`config.mk`:
```
export PLATFORM = ihp-sg13g2
export DESIGN_NAME = elastic_skp_controller
export DESIGN_NICKNAME = d
export VERILOG_FILES = /design/src/rtl/elastic_skp_controller.sv
export SDC_FILE = /design/constraint.sdc
export NUM_CORES = 1
export LEC_CHECK = 0
export BUFFER_PORTS_ARGS = -buffer_cell sg13g2_buf_2
export CAP_MARGIN = 30
export CORE_AREA = 18 18 81 84
export DETAILED_ROUTE_END_ITERATION = 8
export DIE_AREA = 0 0 99 102
export PLACE_DENSITY = 0.44
export SLEW_MARGIN = 20
export SYNTH_ARGS = -nofsm -noshare
export SYNTH_HDL_FRONTEND = slang
export SYNTH_SLANG_ARGS = --single-unit
```
`constraint.sdc`:
```
create_clock -name read_clk -period 1 [get_ports read_clk]
set_input_delay 0.15 -clock read_clk [delete_from_list [all_inputs] [get_ports read_clk]]
set_output_delay 0.15 -clock read_clk [all_outputs]
set_load 0.01 [all_outputs]
```
`src/rtl/elastic_skp_controller.sv`:
```
// Read-side SKP clock-compensation controller for the RX elastic buffer.
// Optional statistics counters are built when ELASTIC_SKP_STATS_EN is defined.
module elastic_skp_controller #(
   parameter int DATA_WIDTH   = 10,
   parameter int BUFFER_DEPTH = 16,
   parameter int HYST         = 2,
   parameter int EMPTY_TARGET = 4,
   parameter int ADDR_W       = $clog2(BUFFER_DEPTH)
) (
   input  logic                  read_clk,
   input  logic                  rst_n,
   input  logic                  buffer_mode,
   input  logic [ADDR_W:0]       fill_level,
   input  logic                  sym_valid,
   input  logic [DATA_WIDTH-1:0] sym_in,
   output logic [1:0]            rd_inc,
   output logic                  skp_added,
   output logic                  skp_removed,
   output logic [7:0]            skp_add_cnt,
   output logic [7:0]            skp_rem_cnt
);

   localparam int FW = ADDR_W + 1;

   localparam int T_HALF  = BUFFER_DEPTH / 2;
   localparam int T_EMPTY = EMPTY_TARGET;
   localparam int LO_HALF_I  = (T_HALF  > HYST) ? T_HALF  - HYST : 1;
   localparam int LO_EMPTY_I = (T_EMPTY > HYST) ? T_EMPTY - HYST : 1;

   localparam logic [FW-1:0] LO_HALF  = FW'(LO_HALF_I);
   localparam logic [FW-1:0] HI_HALF  = FW'(T_HALF + HYST);
   localparam logic [FW-1:0] LO_EMPTY = FW'(LO_EMPTY_I);
   localparam logic [FW-1:0] HI_EMPTY = FW'(T_EMPTY + HYST);
   localparam logic [FW-1:0] MIN_REM_FILL = FW'(2);

   localparam logic [DATA_WIDTH-1:0] COM_N = DATA_WIDTH'(10'h0FA);
   localparam logic [DATA_WIDTH-1:0] COM_P = DATA_WIDTH'(10'h305);
   localparam logic [DATA_WIDTH-1:0] SKP_N = DATA_WIDTH'(10'h0F4);
   localparam logic [DATA_WIDTH-1:0] SKP_P = DATA_WIDTH'(10'h30B);

   localparam logic [1:0] ST_IDLE     = 2'd0;
   localparam logic [1:0] ST_SEEN_COM = 2'd1;
   localparam logic [1:0] ST_ADJ_DONE = 2'd2;

   localparam logic [1:0] ADJ_NONE = 2'd0;
   localparam logic [1:0] ADJ_ADD  = 2'd1;
   localparam logic [1:0] ADJ_REM  = 2'd2;

   logic [1:0] state_q, state_d;
   logic [1:0] adj_q, adj_d;
   logic       added_q, added_d;
   logic       removed_q, removed_d;
   logic [1:0] rd_inc_c;

   logic          is_com, is_skp;
   logic [FW-1:0] lo_thr, hi_thr;
   logic [1:0]    adj_now;

   assign is_com = (sym_in == COM_N) || (sym_in == COM_P);
   assign is_skp = (sym_in == SKP_N) || (sym_in == SKP_P);
   assign lo_thr = buffer_mode ? LO_EMPTY : LO_HALF;
   assign hi_thr = buffer_mode ? HI_EMPTY : HI_HALF;

   always_comb begin
      adj_now = ADJ_NONE;
      if (fill_level < lo_thr) begin
         adj_now = ADJ_ADD;
      end else if (fill_level > hi_thr) begin
         adj_now = ADJ_REM;
      end
   end

   // Everything freezes while the head is invalid; the pointer is held too.
   always_comb begin
      state_d   = state_q;
      adj_d     = adj_q;
      added_d   = 1'b0;
      removed_d = 1'b0;
      rd_inc_c  = 2'd0;
      if (sym_valid) begin
         rd_inc_c = 2'd1;
         case (state_q)
            ST_IDLE: begin
               if (is_com) begin
                  state_d = ST_SEEN_COM;
                  adj_d   = adj_now;
               end
            end
            ST_SEEN_COM: begin
               if (is_skp) begin
                  state_d = ST_ADJ_DONE;
                  if (adj_q == ADJ_ADD) begin
                     rd_inc_c = 2'd0;
                     added_d  = 1'b1;
                  end else if ((adj_q == ADJ_REM) && (fill_level >= MIN_REM_FILL)) begin
                     rd_inc_c  = 2'd2;
                     removed_d = 1'b1;
                  end
               end else if (is_com) begin
                  adj_d = adj_now;
               end else begin
                  state_d = ST_IDLE;
               end
            end
            ST_ADJ_DONE: begin
               if (is_com) begin
                  state_d = ST_SEEN_COM;
                  adj_d   = adj_now;
               end else if (!is_skp) begin
                  state_d = ST_IDLE;
               end
            end
            default: begin
               state_d = ST_IDLE;
               adj_d   = ADJ_NONE;
            end
         endcase
      end
   end

   assign rd_inc      = rst_n ? rd_inc_c : 2'd0;
   assign skp_added   = added_q;
   assign skp_removed = removed_q;

   always_ff @(posedge read_clk or negedge rst_n) begin
      if (!rst_n) begin
         state_q   <= ST_IDLE;
         adj_q     <= ADJ_NONE;
         added_q   <= 1'b0;
         removed_q <= 1'b0;
      end else begin
         state_q   <= state_d;
         adj_q     <= adj_d;
         added_q   <= added_d;
         removed_q <= removed_d;
      end
   end

`ifdef ELASTIC_SKP_STATS_EN
   logic [7:0] add_cnt_q, add_cnt_d;
   logic [7:0] rem_cnt_q, rem_cnt_d;

   always_comb begin
      add_cnt_d = add_cnt_q;
      rem_cnt_d = rem_cnt_q;
      if (added_d && (add_cnt_q != 8'hFF)) begin
         add_cnt_d = add_cnt_q + 8'd1;
      end
      if (removed_d && (rem_cnt_q != 8'hFF)) begin
         rem_cnt_d = rem_cnt_q + 8'd1;
      end
   end

   always_ff @(posedge read_clk or negedge rst_n) begin
      if (!rst_n) begin
         add_cnt_q <= '0;
         rem_cnt_q <= '0;
      end else begin
         add_cnt_q <= add_cnt_d;
         rem_cnt_q <= rem_cnt_d;
      end
   end

   assign skp_add_cnt = add_cnt_q;
   assign skp_rem_cnt = rem_cnt_q;
`else
   assign skp_add_cnt = 8'h00;
   assign skp_rem_cnt = 8'h00;
`endif

endmodule

```
==> run_results.csv, run 1 <==
group,metric,value,unit
placement,gp_congestion,0.541,
final_layout,areaGrowthSynthToFinish,44.2,%
synth,synthCells,77,
drt,drt_first_pass_iters,4,
drt,drtIter0Drc,36,
drt,drc,0,
die,num_rows,17,
timing,fmax,926,MHz
synth,yosysWarnings,1,
global_route,grt_max_degree,8,
status,status,"finished with violations",
clock_network,htree_levels,1,
final_layout,antennaDiodeCount,0,
timing,slew_headroom,91.9,%
clock_network,clock_sinks,6,
timing,finClkSkew,0.00155,ns
drt,vias_per_cell,4.68,
drt,wl_metal2,1230,um
timing,fin_ws,-0.0797,ns
final_layout,multi_input_area,466,um2
timing,rsz0062_at_grt,"true",
flow_run,drv_cap,0,
timing,setup_viol_count_final,5,
global_route,grt_pass1_vias,592,
die,nWellTaps,0,
clock_network,clk_pin_slew,0.04,ns
global_route,track_usage,3.29,%
final_layout,layoutNonFillerInstCount,117,
hold_path,hold_class,"in -> reg",
final_layout,num-fill-cells,295,
final_layout,layout.area.seq,294,um2
timing,worstMarginPinSlew,0.204,ns
clock_network,cts_root_buf,"buf_2",
timing,finalHoldViolations,0,
placement,hpwl,1970,um
timing,fin_crit,1.08,ns
power,power,0.000533,W
drt,detail_route.wl_per_cell,19.9,um
critical_path,critPathLaunchType,"input pin",
clock_network,clockBufferDepth,2,
clock_network,clock_latency,0.15,ns
final_layout,nets,138,
critical_path,crit_slowest_cell,"or4_1",
drt,ant_nets,0,
synth,syn-cell-area,898,um2
status,failed_checks,"negative setup slack",
timing,drv_fanout,0,
final_layout,drive_above_1_share,23.9,%
synth,synth.largest_area_cell,"dfrbpq_1",
global_route,grt_pass1_wl,3540,um
die,pin_count,39,
drt,top_layer_used,"Metal3",
global_route,antenna_found_initial,0,
power,power_density,411,nW/um2
critical_path,path_class,"in -> out",
die,core,4010,um2
clock_network,cts_tree,"done",
synth,synth_top_area_share,32.7,%
synth,ys_ff_latch,6,
critical_path,crit_path_max_incr_delay,0.21,ns
timing,whs,0.192,ns
synth,seq_area_frac_synth,32.7,%
die,initial_core_util,22.4,%
drt,dr_wl_metal3,1100,um
global_route,grt-ovfl-total,0,
critical_path,required,0.85,ns
critical_path,crit_chain,"buf_16, or3_1, or4_1, o21ai_1, nand3_1, nor2b_1, buf_2",
clock_network,cts-buffers-inserted,3,
die,die_area,10100,um2
drt,wl_metal4,0,um
power,p_leak,171,nW
die,die_w,99,um
critical_path,cp.arrival,0.93,ns
die,die_h,102,um
timing,fin_crit_sh,108,%
synth,synthTopCellsByArea,"dfrbpq_1, buf_1, o21ai_1, nand2_1, nor2_1",
drt,vias,548,
critical_path,worst_setup_path_end_kind,"output port",
drt,finalWirelength,2330,um
synth,avgSynthCellArea,11.7,um2
synth,synth_cell_types,21,
placement,port-buffer-count,22,
placement,placedCellCount,111,
timing,final_max_slew_viol_count,0,
power,ir_worst_vdd,0.714,mV
critical_path,cp_max_fo,3,
==> cell usage in the layout, fill, tap and decap left out, drive strengths merged, types with 4 or more instances in the layout <==
master,Yosys,routed
nor2,7,7
tielo,1,16
nand3,4,4
inv,4,4
buf,16,41
a21oi,5,5
dfrbpq,6,6
nand2b,4,4
o21ai,8,8
nand2,7,7
==> Yosys cell counts, drive strengths merged <==
cell type / count
a21o: 1
a21oi: 5
a221oi: 1
and2: 1
and3: 1
buf: 16
dfrbpq: 6
inv: 4
nand2: 7
nand2b: 4
nand3: 4
nand3b: 1
nor2: 7
nor2b: 2
nor3: 3
nor4: 1
o21ai: 8
or2: 1
or3: 2
or4: 1
tielo: 1
==> final timing paths <==
check	from	end	slack, ns	cells past startpoint
max	sym_in[7]	rd_inc[0]	-0.08	7
min	sym_valid	state_q[0]	0.19	2
max reg2reg	state_q[0]	skp_removed	0.29	4
min reg2reg	adj_q[1]	adj_q[1]	0.30	2
max in group asynchronous	rst_n	adj_q[1]	0.73	1
min in group asynchronous	rst_n	skp_removed	0.24	1
==> state kept, by name (all words and copies together) (netlist names) <==
register	cells
adj_q	2
state_q	2
skp_removed	1
skp_added	1
==> stage by stage <==
| step | TNS [ns] | utilization (%) | setup slack, ns | area [um2] |
|---|---|---|---|---|
| after global routing | -0.589 | 32.3 | -0.148 | 1300 |
| after floorplan | 0 | - | 0.0384 | 1010 |
| after detailed placement | -0.491 | 29.5 | -0.125 | 1180 |
| after global placement | -0.446 | 29.5 | -0.105 | 1180 |
| after CTS | -0.203 | 32.4 | -0.0546 | 1300 |
| final | -0.234 | 32.3 | -0.0797 | 1300 |
==> worst max-delay path, delay by kind of cell <==
family | cells | cell delay (ns)
buffers and inverters | 2 | 0.14
AND/OR/NAND/NOR | 4 | 0.56
AO/OA/AOI/OAI | 1 | 0.08
==> cell families (layout without fill, tap and decap cells) <==
logic type      Yosys count  after routing  synth area share (%)
compound gates           15             15                  16.2
buf+inv                  20             45                  15.4
flops                     6              6                  32.7
other cells               1             16                 0.808
simple gates             35             35                  34.9
==> final cells by class <==
| cell class | count | share of cell area, % |
|---|---|---|
| repair buffers | 38 | 28.6 |
| clock buffers | 3 | 2.10 |
| inverters | 4 | 1.68 |
| multi-input cells | 50 | 36.0 |
| tie cells | 16 | 8.96 |
| flip-flops and latches | 6 | 22.7 |
==> what timing repair did <==
item | CTS | global route
pin swaps | 6 | 4
hold buffers | 0 | 0
resized for setup | 4 | 2
endpoints found under the setup margin | 2 | 5
endpoints found under the hold margin | 0 | 0
gates cloned | 0 | 0
setup buffers | 4 | 1
==> report_power, final <==
group | switching (W) | internal, W
clock network | 0.0000530 | 0.0000588
logic | 0.0000482 | 0.0000450
registers | 0.000000882 | 0.000327
total | 0.000102 | 0.000431
==> layer usage <==
| metal | GRT usage [%] | vias to the layer above |
|---|---|---|
| Metal1 | - | 314 |
| Metal2 | 8.04 | 234 |
| Metal3 | 5.35 | 0 |
| Metal4 | 0 | 0 |
| Metal5 | 0 | - |
Power figures use the tool's default switching activity.
==> run 2, diff against run 1 <==
Settings changed: CTS_BUF_LIST set to sg13g2_buf_8 sg13g2_buf_16.
==> run_results.csv, run 2 (synthesis gave the netlist of run 1 again) <==
group,metric,value,unit
critical_path,worstRegToRegCells,4,
critical_path,cp_max_fo,3,
global_route,grt_max_degree,8,
global_route,track_usage,3.24,%
timing,finClkSkew,0.000268,ns
global_route,use_metal2,7.85,%
final_layout,num-fill-cells,286,
hold_path,hold_path_end,"state_q[0]",
timing,final_max_slew_viol_count,0,
die,die_h,102,um
drt,vias_per_cell,4.69,
critical_path,cp_top_family,"simple AND/OR/NAND/NOR gates",
hold_path,hp-start,"sym_valid",
clock_network,clock_sinks,6,
critical_path,crit_slowest_cell,"or3_1",
placement,port-buffer-count,22,
power,power,0.000718,W
die,num_rows,17,
final_layout,antennaDiodeCount,0,
critical_path,crit_path_max_incr_delay,0.15,ns
global_route,grt_pass1_vias,586,
global_route,grt_pass1_wl,3490,um
die,initial_core_util,22.4,%
power,power_density,521,nW/um2
drt,drc,0,
die,die_area,10100,um2
final_layout,layout_common_cells,"buf_2, tielo, buf_1, o21ai_1",
critical_path,critPathLaunchType,"input pin",
timing,fin_tns_setup,-0.100,ns
drt,drtIter0Drc,25,
die,pin_count,39,
timing,fmax,948,MHz
timing,rsz0062_at_grt,"true",
hold_path,min_path_cells,2,
status,status,"finished with violations",
placement,hpwl,1970,um
critical_path,cp-startpoint,"sym_in[8]",
critical_path,path_class,"in -> out",
drt,ant_nets,0,
timing,finalHoldViolations,0,
die,nWellTaps,0,
global_route,grt.metal4_usage,0,%
critical_path,r2r_slack,0.29,ns
timing,fin_ws,-0.0547,ns
drt,drt_first_pass_iters,2,
critical_path,r2r_end,"skp_added",
timing,worstMarginPinSlew,0.174,ns
drt,finalWirelength,2300,um
clock_network,clockBufferDepth,2,
power,ir_worst_vdd,1.94,mV
flow_run,drv_cap,0,
hold_path,hold_class,"in -> reg",
final_layout,reg_top3,"adj_q: 2 flops, state_q: 2 flops",
power,p_leak,170,nW
critical_path,reg2reg_from,"state_q[0]",
critical_path,worst_setup_path_end_kind,"output port",
critical_path,cp_num_buf_inv,2,
placement,gp_congestion,0.541,
timing,fin_crit_sh,105,%
status,failed_checks,"negative setup slack",
final_layout,final_common_cell,"buf_2",
critical_path,crit_chain,"buf_8, or2_1, or3_1, o21ai_1, nand3_1, nor2b_1, buf_2",
clock_network,htree_levels,1,
timing,drv_fanout,0,
die,die_w,99,um
drt,vias,544,
clock_network,cts-buffers-inserted,3,
timing,slew_headroom,93.1,%
drt,detail_route.wl_per_cell,19.8,um
final_layout,drive_above_1_share,25.0,%
final_layout,nets,137,
clock_network,clock_latency,0.12,ns
die,core,4010,um2
global_route,grt-ovfl-total,0,
global_route,antenna_found_initial,0,
final_layout,fin_util,34.3,%
clock_network,clk_pin_slew,0.02,ns
global_route,grt-busiest-layer,"Metal2",
clock_network,cts_tree,"done",
final_layout,areaGrowthSynthToFinish,53.3,%
timing,setup_viol_count_final,2,
timing,whs,0.222,ns
timing,fin_crit,1.05,ns
clock_network,cts_root_buf,"buf_8",
critical_path,required,0.85,ns
global_route,use_metal3,5.35,%
critical_path,cp.arrival,0.90,ns
-- run 2: cell count changes in the layout (fill, tap and decap cells not counted) --
cell    previous run  this run
buf_2             25        19
buf_8              1         6
nor3_1             2         1
nor3_2             1         2
nor4_1             1         0
nor4_2             0         1
-- run 2: worst max path at each step --
| stage | depth (start not counted) | slack (ns) | endpoint |
|---|---|---|---|
| final | 7 | -0.05 | rd_inc[0] |
| after global routing | 7 | -0.13 | rd_inc[0] |
| after CTS | 7 | -0.06 | rd_inc[0] |
| after detailed placement | 7 | -0.12 | rd_inc[1] |
| after global placement | 7 | -0.10 | rd_inc[1] |
| after floorplan | 5 | 0.04 | rd_inc[1] |
-- run 2: per-layer routing --
metal	part of all wire, %	vias to the layer above	routed length [um]
Metal3	47	6	1090
Metal1	-	312	-
Metal4	0.87	0	20
Metal5	0	-	0
Metal2	52	226	1190
-- run 2: through the flow --
| step | instance area [um2] | cells | worst slack (ns) |
|---|---|---|---|
| after detailed placement | 1180 | 111 | -0.125 |
| after global placement | 1180 | 111 | -0.105 |
| after floorplan | 1010 | 92 | 0.0384 |
| after global routing | 1380 | 116 | -0.133 |
| final | 1380 | 116 | -0.0547 |
| after CTS | 1340 | 117 | -0.0572 |
-- run 2: area by class of cell --
class / instances / area [um2] / area share (%)
clock buffer: 3 / 70.8 / 5.14
inverter: 4 / 21.8 / 1.58
multi-input combinational: 50 / 484 / 35.2
sequential: 6 / 294 / 21.3
tie: 16 / 116 / 8.43
timing repair buffer: 37 / 390 / 28.3
-- run 2: power breakdown --
part	internal (W)	switching, W	total, W
combinational	0.0000504	0.0000492	0.0000997
sequential	0.000328	0.000000886	0.000329
clock	0.000220	0.0000692	0.000289
total	0.000598	0.000119	0.000718
-- run 2: repair_timing --
action | 4_1_cts | 5_1_grt
hold buffers | 0 | 0
pin swaps | 7 | 6
setup endpoints to repair | 2 | 7
resized for setup | 4 | 5
setup buffers | 3 | 0
-- run 2: worst register-to-register path, stage delays in order, from the launching register on --
cell and delay (ns):
dfrbpq_1 0.18, inv_1 0.07, nor2_1 0.14, nand3_1 0.13, nor2_1 0.07
==> run 3, diff against run 2 <==
Settings changed: ABC_AREA set to 1, PLACE_DENSITY 0.44 to 0.47.
==> run_results.csv, run 3 <==
group,metric,value,unit
final_layout,drive_above_1_share,35.9,%
final_layout,num-fill-cells,284,
placement,placed_area,1250,um2
status,status,"finished with violations",
global_route,grt_max_degree,9,
global_route,track_usage,3.45,%
die,num_rows,17,
synth,yosysMostFrequentCell,"buf_1",
synth,synthTopCellsByArea,"dfrbpq_1, buf_1, nand3_1, nand2_1, nand2_2",
synth,ys_top_cells_by_count,"buf_1, nand2_1, nand3_1",
hold_path,hold_class,"in -> reg",
synth,yosysWarnings,1,
timing,finalHoldViolations,0,
timing,fin_crit,1.05,ns
critical_path,worstRegToRegCells,7,
synth,syn-cell-area,1010,um2
global_route,antenna_found_initial,0,
synth,synth.largest_area_cell,"dfrbpq_1",
synth,synth_top_area_share,29.1,%
die,die_area,10100,um2
die,core,4010,um2
synth,synth_cell_types,21,
flow_run,drv_cap,0,
critical_path,critPathLaunchType,"input pin",
drt,detail_route.wl_per_cell,19.7,um
drt,vias_per_cell,4.67,
clock_network,clk_pin_slew,0.02,ns
drt,drc,0,
timing,fin_tns_setup,-0.0599,ns
timing,finClkSkew,0.000617,ns
timing,worstMarginPinSlew,0.124,ns
final_layout,areaGrowthSynthToFinish,51.7,%
timing,fmax,955,MHz
die,pin_count,39,
hold_path,hold_path_end,"skp_removed",
timing,slew_headroom,95.0,%
critical_path,r2r_end,"state_q[1]",
clock_network,clock_sinks,6,
placement,placedCellCount,116,
final_layout,final_common_cell,"buf_2",
drt,drtIter0Drc,19,
timing,rsz0062_at_grt,"true",
hold_path,hp-start,"sym_valid",
critical_path,crit_chain,"buf_16, inv_4, nor3_2, nand3_1, a21oi_2, nand2_2, nor2_2, and2_1, buf_2",
clock_network,clockBufferDepth,2,
clock_network,clock_latency,0.12,ns
final_layout,layout_common_cells,"buf_2, tielo, buf_1, nand3_1, nand2_1",
drt,drt_first_pass_iters,3,
critical_path,r2r_slack,0.19,ns
placement,hpwl,2030,um
final_layout,antennaDiodeCount,0,
timing,drv_fanout,0,
clock_network,htree_levels,1,
critical_path,reg2reg_from,"state_q[1]",
critical_path,cp.arrival,0.90,ns
clock_network,cts-buffers-inserted,3,
die,die_h,102,um
drt,ant_nets,0,
status,failed_checks,"negative setup slack",
synth,seq_area_frac_synth,29.1,%
drt,finalWirelength,2530,um
final_layout,nets,149,
global_route,grt_pass1_vias,618,
power,ir_worst_vdd,1.74,mV
critical_path,cp_max_fo,2,
hold_path,min_path_cells,3,
synth,ys_ff_latch,6,
critical_path,required,0.85,ns
timing,fin_crit_sh,105,%
placement,gp_congestion,0.535,
global_route,grt_pass1_wl,3830,um
timing,setup_viol_count_final,2,
final_layout,reg_top3,"adj_q: 2 flops, state_q: 2 flops",
global_route,grt-ovfl-total,0,
final_layout,layoutNonFillerInstCount,128,
critical_path,path_class,"in -> out",
critical_path,crit_slowest_cell,"nand3_1",
timing,final_max_slew_viol_count,0,
timing,fin_ws,-0.0469,ns
placement,port-buffer-count,22,
critical_path,crit_path_max_incr_delay,0.15,ns
power,power,0.000840,W
synth,synthCells,88,
final_layout,fin_util,38.2,%
clock_network,cts_root_buf,"buf_8",
drt,vias,598,
critical_path,worst_setup_path_end_kind,"output port",
clock_network,hold_buffers,0,
synth,avgSynthCellArea,11.5,um2
final_layout,stdcell_area,1530,um2
die,nWellTaps,0,
die,initial_core_util,25.2,%
die,die_w,99,um
power,power_density,548,nW/um2
power,p_leak,161,nW
clock_network,cts_tree,"done",
synth,ys.flop_type,"dfrbpq_1",
## run 3: changes by cell type after synthesis, sizes merged, moves of 2 or more
cell / before / now
or3: 2 / 0
o21ai: 8 / 2
inv: 4 / 10
nand2: 7 / 19
nand2b: 4 / 2
nor2b: 2 / 0
nand3: 4 / 11
## run 3: worst max-delay path by stage
stage,from,to,slack [ns],cells past startpoint
2_1_floorplan,sym_in[5],rd_inc[1],0.16,8
3_3_place_gp,sym_in[5],rd_inc[1],-0.02,10
3_5_place_dp,sym_in[7],rd_inc[1],-0.04,8
4_1_cts,sym_in[6],rd_inc[1],-0.03,10
5_1_grt,sym_in[9],rd_inc[1],-0.12,9
6_report,sym_in[9],rd_inc[1],-0.05,9
## run 3: area by class of cell
cell class	instances	area (um2)	share of cell area [%]
Clock buffer	3	70.8	4.62
Inverter	10	78.0	5.09
Timing Repair Buffer	38	434	28.3
Sequential cell	6	294	19.2
Tie cell	16	116	7.57
Multi-Input combinational cell	55	541	35.3
## run 3: worst max-delay path, delay by kind of cell
kind / cells / cell delay [ns]
buf+inv: 3 / 0.15
simple gates: 5 / 0.48
compound gates: 1 / 0.12
## run 3: kinds of logic (layout without fill, tap and decap cells)
group                  count (synthesis)  in the layout  synth area share, %
other                                  1             16                0.718
muxes                                  1              1                 1.80
and+or+nand+nor                       47             47                 44.0
DFF                                    6              6                 29.1
AOI/OAI and AO/OA                      7              7                 7.00
buffers and inverters                 26             51                 17.4
## run 3: report_power, final
group	total, W	internal [W]	switching [W]
clock	0.000287	0.000220	0.0000675
sequential	0.000363	0.000356	0.00000706
combinational	0.000189	0.0000850	0.000104
## run 3: what timing repair did
item	in CTS	in global routing
setup buffers	8	4
setup endpoints to repair	1	6
resized for setup	10	4
pin swaps	11	9
## run 3: through the flow
stage,setup slack [ns],hold WS (ns)
after detailed placement,-0.0371,0.285
after global placement,-0.0235,0.285
final,-0.0469,0.225
after global routing,-0.124,0.245
after CTS,-0.0283,0.228
after floorplan,0.159,0.242
## run 3: layer usage
metal	GRT usage (%)	vias up	wire length (um)
Metal5	0	-	0
Metal4	0	0	17
Metal3	5.87	4	1190
Metal2	8.13	257	1320
Metal1	-	337	-
